===== config.mk =====
export PLATFORM = asap7
export DESIGN_NAME = beam_threshold_loader
export DESIGN_NICKNAME = d
export VERILOG_FILES = /design/src/rtl/beam_threshold_loader_pkg.sv /design/src/rtl/threshold_shadow_ram.sv /design/src/rtl/beam_threshold_loader.sv
export SDC_FILE = /design/constraint.sdc
export NUM_CORES = 2
export LEC_CHECK = 0
export BUFFER_PORTS_ARGS = -buffer_cell BUFx2_ASAP7_75t_R
export CORE_MARGIN = 1
export CORE_UTILIZATION = 37
export CORNER = BC
export DETAILED_ROUTE_END_ITERATION = 10
export PLACE_DENSITY = 0.62
export REMOVE_ABC_BUFFERS = 1
export SLEW_MARGIN = 20
export SYNTH_ARGS = -nofsm -noshare
export SYNTH_HDL_FRONTEND = slang
export SYNTH_SLANG_ARGS = --single-unit

===== constraint.sdc =====
# times in ps, capacitances in fF
create_clock -name clk_i -period 709 [get_ports clk_i]
set_input_delay 141.8 -clock clk_i [delete_from_list [all_inputs] [get_ports clk_i]]
set_output_delay 141.8 -clock clk_i [all_outputs]
set_load 0.5 [all_outputs]

===== src/rtl/beam_threshold_loader_pkg.sv =====
// Shared beam constants and the threshold loader state encoding.
package beam_threshold_loader_pkg;

   localparam int unsigned NUM_BEAM = 48;
   localparam int unsigned DEF_TBITS = 18;
   localparam logic [DEF_TBITS-1:0] DEFAULT_THRESH = 18'd4000;

   typedef enum logic [2:0] {
      StIdle,
      StPrefetch,
      StShift,
      StUpdate,
      StDone
   } load_state_e;

endpackage


===== src/rtl/threshold_shadow_ram.sv =====
// Simple dual-port shadow store: one write port, one read port with 1-cycle latency, no reset.
module threshold_shadow_ram #(
   parameter int unsigned DEPTH = 48,
   parameter int unsigned WIDTH = 36,
   parameter logic [WIDTH-1:0] INIT = '0,
   localparam int unsigned AW = $clog2(DEPTH)
) (
   input  logic             clk_i,
   input  logic             we_i,
   input  logic [AW-1:0]    waddr_i,
   input  logic [WIDTH-1:0] wdata_i,
   input  logic [AW-1:0]    raddr_i,
   output logic [WIDTH-1:0] rdata_o
);

   logic [WIDTH-1:0] mem_q [DEPTH];
   logic [WIDTH-1:0] rdata_q;

   // Entries are stored XOR INIT so an all-zero power-up array reads back as INIT.
   always_ff @(posedge clk_i) begin
      if (we_i) begin
         mem_q[waddr_i] <= wdata_i ^ INIT;
      end
      rdata_q <= mem_q[raddr_i] ^ INIT;
   end

   assign rdata_o = rdata_q;

endmodule


===== src/rtl/beam_threshold_loader.sv =====
// Pushes the shadowed per-beam threshold pairs into the beamformer cascade, last beam first,
// then commits them with a single update strobe.
module beam_threshold_loader #(
   parameter int unsigned NBEAMS = beam_threshold_loader_pkg::NUM_BEAM,
   parameter int unsigned TBITS = beam_threshold_loader_pkg::DEF_TBITS,
   parameter logic [TBITS-1:0] DEFAULT_THRESH = TBITS'(beam_threshold_loader_pkg::DEFAULT_THRESH)
) (
   input  logic               clk_i,
   input  logic               rstn_i,
   input  logic [7:0]         thr_addr_i,
   input  logic [2*TBITS-1:0] thr_dat_i,
   input  logic               thr_we_i,
   input  logic               load_req_i,
   output logic               busy_o,
   output logic               done_o,
   output logic               wr_err_o,
   output logic [2*TBITS-1:0] thresh_o,
   output logic [1:0]         thresh_wr_o,
   output logic [1:0]         thresh_update_o
);

   import beam_threshold_loader_pkg::*;

   localparam int unsigned DW = 2 * TBITS;
   localparam int unsigned AW = $clog2(NBEAMS);
   localparam logic [AW-1:0] LAST_IDX = AW'(NBEAMS - 1);

   load_state_e   state_q;
   logic [AW-1:0] idx_q;
   logic [AW-1:0] rd_addr;
   logic [DW-1:0] rd_data;
   logic          pending_q;
   logic          busy_q;
   logic          done_q;
   logic          wr_err_q;
   logic [1:0]    thresh_wr_q;
   logic [1:0]    thresh_update_q;
   logic          addr_ok;
   logic          wr_en;

   assign addr_ok = 32'(thr_addr_i) < NBEAMS;
   // Writes are frozen during reset so the committed shadow survives an aborted load.
   assign wr_en   = rstn_i && thr_we_i && !busy_q && addr_ok;

   // Read one entry ahead of the one being shifted so the RAM latency is hidden.
   always_comb begin
      rd_addr = LAST_IDX;
      if (state_q == StShift && idx_q != '0) begin
         rd_addr = idx_q - 1'b1;
      end
   end

   threshold_shadow_ram #(
      .DEPTH (NBEAMS),
      .WIDTH (DW),
      .INIT  ({DEFAULT_THRESH, DEFAULT_THRESH})
   ) u_shadow (
      .clk_i   (clk_i),
      .we_i    (wr_en),
      .waddr_i (thr_addr_i[AW-1:0]),
      .wdata_i (thr_dat_i),
      .raddr_i (rd_addr),
      .rdata_o (rd_data)
   );

   always_ff @(posedge clk_i) begin
      if (!rstn_i) begin
         state_q         <= StIdle;
         idx_q           <= '0;
         pending_q       <= 1'b0;
         busy_q          <= 1'b0;
         done_q          <= 1'b0;
         wr_err_q        <= 1'b0;
         thresh_wr_q     <= 2'b00;
         thresh_update_q <= 2'b00;
      end else begin
         wr_err_q <= thr_we_i && (busy_q || !addr_ok);
         if (load_req_i && busy_q) begin
            pending_q <= 1'b1;
         end
         case (state_q)
            StIdle: begin
               if (load_req_i) begin
                  state_q <= StPrefetch;
                  busy_q  <= 1'b1;
                  idx_q   <= LAST_IDX;
               end
            end
            StPrefetch: begin
               state_q     <= StShift;
               thresh_wr_q <= 2'b11;
            end
            StShift: begin
               if (idx_q == '0) begin
                  state_q         <= StUpdate;
                  thresh_wr_q     <= 2'b00;
                  thresh_update_q <= 2'b11;
               end else begin
                  idx_q <= idx_q - 1'b1;
               end
            end
            StUpdate: begin
               state_q         <= StDone;
               thresh_update_q <= 2'b00;
               busy_q          <= 1'b0;
               done_q          <= 1'b1;
            end
            StDone: begin
               done_q    <= 1'b0;
               pending_q <= 1'b0;
               if (pending_q || load_req_i) begin
                  state_q <= StPrefetch;
                  busy_q  <= 1'b1;
                  idx_q   <= LAST_IDX;
               end else begin
                  state_q <= StIdle;
               end
            end
            default: begin
               state_q         <= StIdle;
               busy_q          <= 1'b0;
               done_q          <= 1'b0;
               thresh_wr_q     <= 2'b00;
               thresh_update_q <= 2'b00;
            end
         endcase
      end
   end

   assign busy_o          = busy_q;
   assign done_o          = done_q;
   assign wr_err_o        = wr_err_q;
   assign thresh_wr_o     = thresh_wr_q;
   assign thresh_update_o = thresh_update_q;
   assign thresh_o        = thresh_wr_q[0] ? rd_data : '0;

endmodule


# Word level (Yosys, flattened, before mapping)
# Memory sizes are Yosys's and may differ from the RTL's.
# Index checks and enable logic that the tools add are counted.
# W data, S select, Z words.
[totals]
inputBits = 48
mem_count = 1
register_bits = 53
rom_bits = 0
latchBits = 0
ramBits = 1728
[classes]
n_eq_ne = 8
mux = 20
addsub = 1
shift = 0
order_cmp = 1
div_mod_pow = 0
n_reduce_logical = 24
mul = 0
bitwise = 6
[memory_table]
columns = ["memory", "words", "word_bits", "read_ports", "rd_clocked_by_memory_dff", "write_ports", "line_no", "source"]
rows = [
  ["u_shadow.mem_q", 48, 36, 1, 0, 1, "threshold_shadow_ram.sv:16", "logic [WIDTH-1:0] mem_q [DEPTH];"],
]
[op_table]
columns = ["operator", "n"]
rows = [
  ["$mux W36", 1],
  ["$mux W6", 4],
  ["$not A12 Y12", 2],
  ["$pmux W6 S3", 1],
  ["$pmux W3 S5", 1],
  ["$reduce_or A3 Y1", 3],
  ["$lt A8 B6 Y1 const B", 1],
  ["$eq A3 B2 Y1 const B", 2],
  ["$logic_and A1 B1 Y1", 6],
  ["$logic_not A6 Y1", 1],
  ["$mux W3", 2],
  ["$ne A2 B2 Y1 const B", 3],
  ["$pmux W2 S3", 1],
  ["$reduce_and A2 Y1", 3],
  ["$reduce_bool A6 Y1", 1],
  ["$sub A6 B1 Y6 const B", 1],
  ["$mux W1", 5],
  ["$mux W2", 2],
  ["$not A1 Y1", 4],
  ["$pmux W2 S2", 1],
  ["$reduce_and A4 Y1", 1],
  ["$reduce_or A2 Y1", 2],
  ["$eq A3 B1 Y1 const B", 1],
  ["$eq A3 B3 Y1 const B", 1],
  ["8 further kinds", 10],
]

# Depth between registers and ports, before layout
[logic_depth]
word_depth = 5
mapped_depth = 10

# By module
# A second synthesis with hierarchy kept.
[unflattened]
cells_unflattened = 9509
area_unflattened_um2 = 1198.316
[by_module_without_submodules]
columns = ["module", "area_each_um2", "instances", "seq_area_each_um2", "cells_each"]
rows = [
  ["threshold_shadow_ram", 1183.400, 1, 514.382, 9382],
  ["beam_threshold_loader", 14.915, 1, 4.374, 127],
]

# Worst setup path before layout
# Ideal clock, no wire load.
[synth_path]
path_kind = "input port to flip-flop"
start = "input port thr_addr_i[4]"
end = "memory u_shadow.mem_q[14][12]"
required_ps = 693.8
slack_ps = 357.4
path_buffers = 4
setup_time_ps = 15.2
stages = 10
arrival_ps = 336.4
cell_sequence = "INVx1 OA211x2 AND4x1 BUFx3 AND3x1 BUFx3 AND2x2 BUFx3 BUFx3 AO21x1"
[synth_between]
elab_chain_cells = 4
[synth_lines]
columns = ["element", "line_no", "source"]
rows = [
  ["from (decl)", "beam_threshold_loader.sv:10", "input logic [7:0] thr_addr_i,"],
  ["$lt A8 B6 Y1", "beam_threshold_loader.sv:41", "assign addr_ok = 32'(thr_addr_i) < NBEAMS;"],
  ["$logic_and A1 B1 Y1", "beam_threshold_loader.sv:43", "assign wr_en = rstn_i && thr_we_i && !busy_q && addr_ok;"],
  ["$mux W1", "threshold_shadow_ram.sv:21", "if (we_i) begin"],
  ["$mux W1 (not written as such)", "threshold_shadow_ram.sv:22", "mem_q[waddr_i] <= wdata_i ^ INIT;"],
  ["to (decl)", "threshold_shadow_ram.sv:16", ""],
]
# Parallel ways exist; a longest one is shown, timed or not.

# Final worst setup path
[layout_path]
start = "register idx_q[0]"
end = "register u_shadow.rdata_q[0], in the netlist u_shadow.rdata_o[0]"
[layout_between]
elab_chain_cells = 4
word_cells_on_any_way = 5
[layout_lines]
columns = ["element", "line_no", "source"]
rows = [
  ["from (decl)", "beam_threshold_loader.sv:29", "logic [AW-1:0] idx_q;"],
  ["from (signal assigned)", "beam_threshold_loader.sv:99", "idx_q <= idx_q - 1'b1;"],
  ["branches (longest 2 deep; another with $sub A6 B1 Y6)", "--", ""],
  ["$mux W6 *", "beam_threshold_loader.sv:48", "if (state_q == StShift && idx_q != '0) begin"],
  ["$mem_v2 Z48 W36 *", "--", ""],
  ["to (signal assigned)", "threshold_shadow_ram.sv:24", "rdata_q <= mem_q[raddr_i] ^ INIT;"],
  ["to (decl)", "threshold_shadow_ram.sv:17", "logic [WIDTH-1:0] rdata_q;"],
]
# Mark *: on every way between the ends.
# A chain may end at the register's enable or synchronous reset.

==> flow_summary.json <==
{
  "status": "finished clean",
  "p_leak_uw": 0.876,
  "synth-seq-area-share_pct": 41.6,
  "m3_usage_pct": 22.4,
  "ys_ff_latch": 1779,
  "dieArea_um2": 3600,
  "fillers": 14700,
  "max_stage_delay_ps": 99,
  "clock.fmax_mhz": 1950,
  "initial_utilization_pct": 37.2,
  "routedWlPerCell_um": 3.58,
  "worst_pin_slew_ps": 291,
  "io_buffers": 90,
  "ctsHoldBuffers": 0,
  "finalHoldViolCount": 0,
  "hp-class": "flop to flop",
  "first_pass_iters": 6,
  "dpl.cell_count": 9334,
  "root_buffer": "BUFx16f",
  "clk_latency_ps": 95,
  "io_pins": 91,
  "rsz0062_at_grt": "false",
  "p_per_area_nw_per_um2": 7200,
  "slowest_stage": "DFFHQNx2",
  "slew_headroom_pct": 9.19,
  "synthesis.area_um2": 1250,
  "setup_ws_ps": 195,
  "grt_pass1_vias": 76700,
  "place_ws_ps": 200,
  "drtIter0Drc": 2330,
  "endpoint_kind": "flop",
  "finalMaxSlewViolations": 0,
  "postCtsSetupRepairBufs": 0,
  "cts_buffer_depth": 3,
  "cp.arrival_ps": 588,
  "grt_use_m2_pct": 25.9,
  "crit_type": "flop to flop",
  "syn-instance-count": 9536,
  "worstPathRequired_ps": 783,
  "busiest_layer": "M2",
  "num_vias": 89800,
  "drive_gt1_share_pct": 20.0,
  "clk_pin_slew_ps": 16,
  "rows": 214,
  "multi_input_comb_area_um2": 641,
  "period_share_pct": 72.5,
  "via_per_inst": 9.44,
  "ys.warnings.count": 1,
  "gp_congestion": 0.567,
  "cts.sink_count": 1779,
  "grt_pass1_wl_um": 48600,
  "fin_worst_skew_ps": 15.5,
  "path_cells": "INVx2 -> AND4x2 -> BUFx3 -> BUFx6f -> AO21x1 -> OA221x2 -> OAI21x1 -> OA211x2",
  "die_w_um": 60.0,
  "grt_remaining_overflow": 0,
  "ff_latch_area_um2": 519,
  "antenna_left": 0,
  "numCtsBuffers": 95,
  "fp.dieH_um": 60.0,
  "dp_hpwl_um": 19500,
  "antenna_cells": 0,
  "setup_viol": 0,
  "power_uw": 9110,
  "maxCapViolCount": 0,
  "grt_use_m4_pct": 2.33,
  "grt_max_degree": 128,
  "routed_wl_um": 34100,
  "ys_types": 40,
  "fin_nets": 8837,
  "period_needed_ps": 514,
  "drc": 0,
  "synth_area_per_cell_um2": 0.131,
  "cp_max_fo": 46,
  "syn_to_final_growth_pct": 1.46,
  "coreArea_um2": 3350,
  "cp-start-kind": "flop",
  "final_cells": 9514,
  "grtUsageTotal_pct": 10.8,
  "h-tree-depth": 3,
  "cts_tree": "built",
  "cts_resized": 0,
  "peakVddDrop_mv": 3.67
}
## worst max-delay path: cells and delay by family (launching register included)
family / cells / cell delay (ps)
buffers and inverters: 3 / 134
AO/OA/AOI/OAI: 4 / 104
flip-flops: 1 / 99
AND/OR/NAND/NOR: 1 / 77
## cells in the final DEF (no fill, tap or decap), types with 50 or more instances in the layout
master | Yosys | final
AO221x1 | 108 | 108
AND2x2 | 606 | 604
OA211x2 | 237 | 237
AOI21x1 | 577 | 577
OA21x2 | 231 | 231
AO21x1 | 2078 | 2078
AND3x1 | 538 | 513
BUFx24 | 0 | 105
INVx1 | 116 | 116
OA221x2 | 50 | 50
OR2x2 | 100 | 99
BUFx3 | 137 | 113
BUFx2 | 940 | 102
OAI21x1 | 74 | 74
DFFHQNx1 | 1779 | 1774
NOR2x1 | 1098 | 1096
AND5x1 | 92 | 92
AO32x1 | 205 | 205
AOI211x1 | 71 | 71
NAND2x1 | 147 | 145
OR3x1 | 162 | 161
## layer usage
metal	wire length (um)	part of all wire, %
M2	12800	38
M3	16700	49
M4	3790	11
M5	805	2.4
M6	5	0.015
M7	0	0
## sequential cells by signal, summed over array words and instances, names as in the netlist
| signal | cells |
|---|---|
| wr_err_o | 1 |
| u_shadow.mem_q | 1728 |
| done_o | 1 |
| thresh_update_o | 1 |
| idx_q | 6 |
| thresh_wr_o | 1 |
| pending_q | 1 |
| state_q | 3 |
| busy_o | 1 |
| u_shadow.rdata_o | 36 |
## power by group
group | internal [uW] | switching [uW] | total (uW)
Clock | 2270 | 1450 | 3730
Combinational | 551 | 739 | 1290
Sequential | 3970 | 114 | 4090
Total | 6800 | 2310 | 9110
## path summary, 6_finish.rpt
kind	startpoint	to	slack [ps]	depth (start not counted)
min reg2reg	u_shadow.mem_q[38][27]$_DFFE_PP_	u_shadow.mem_q[38][27]$_DFFE_PP_	36	1
max reg2reg	idx_q[0]$_SDFFE_PN0P_	u_shadow.rdata_o[0]$_DFF_P_	195	8
max	idx_q[0]$_SDFFE_PN0P_	u_shadow.rdata_o[0]$_DFF_P_	195	8
min	u_shadow.mem_q[38][27]$_DFFE_PP_	u_shadow.mem_q[38][27]$_DFFE_PP_	36	1
## cells in the mapped netlist, drive strengths merged
| library cell | instances | area share, % |
|---|---|---|
| OR4 | 26 | 0.21 |
| INV | 119 | 0.42 |
| OR2 | 100 | 0.70 |
| AND4 | 31 | 0.26 |
| OA221 | 50 | 0.94 |
| AOI221 | 12 | 0.20 |
| MAJ | 1 | 0.011 |
| NOR3 | 1 | 0.013 |
| NAND2 | 147 | 1.0 |
| AND3 | 538 | 3.8 |
| OR3 | 162 | 1.1 |
| NOR2 | 1099 | 7.7 |
| XNOR2 | 3 | 0.040 |
| BUF | 1089 | 6.6 |
| AOI211 | 71 | 1.0 |
| AO32 | 205 | 1.9 |
| OA22 | 47 | 0.55 |
| AO21 | 2078 | 15 |
| XOR2 | 2 | 0.026 |
| DFFHQN | 1779 | 42 |
| AND2 | 607 | 4.3 |
| AO22 | 1 | 0.011 |
| OAI21 | 74 | 0.69 |
| OA21 | 231 | 1.9 |
| OA222 | 24 | 0.34 |
| AOI21 | 577 | 5.4 |
| AOI22 | 24 | 0.28 |
| OR5 | 1 | 0.0094 |
| AO221 | 108 | 1.3 |
| AND5 | 92 | 0.86 |
| OA211 | 237 | 2.2 |
## layout make-up
cell class	count	area share, %
Clock buffer	155	4.23
Clock inverter	23	0.303
Inverter	119	0.419
Multi-Input combinational cell	6549	50.7
Sequential cell	1779	41.0
Tap cell	644	1.49
Timing Repair Buffer	245	1.81
## per-stage QoR
stage / hold slack, ps / area [um2] / setup TNS [ps] / util, %
4_1_cts: 35.8 / 1260 / 0 / 37.7
3_3_place_gp: 35.1 / 1210 / 0 / 36.0
2_1_floorplan: 34.3 / 1160 / -33372 / -
6_report: 35.7 / 1260 / 0 / 37.7
5_1_grt: 36.2 / 1260 / 0 / 37.7
3_5_place_dp: 35.5 / 1210 / 0 / 36.0
## cell families (layout without fill, tap and decap cells)
family | Yosys count | in the layout | synth area share [%]
compound gates | 3739 | 3739 | 31.3
xor+xnor | 5 | 5 | 0.0655
fa+ha+maj | 1 | 1 | 0.0105
buf+inv | 1208 | 542 | 7.00
flops | 1779 | 1779 | 41.6
simple gates | 2804 | 2804 | 20.0
(Power assumes the default switching activity.)
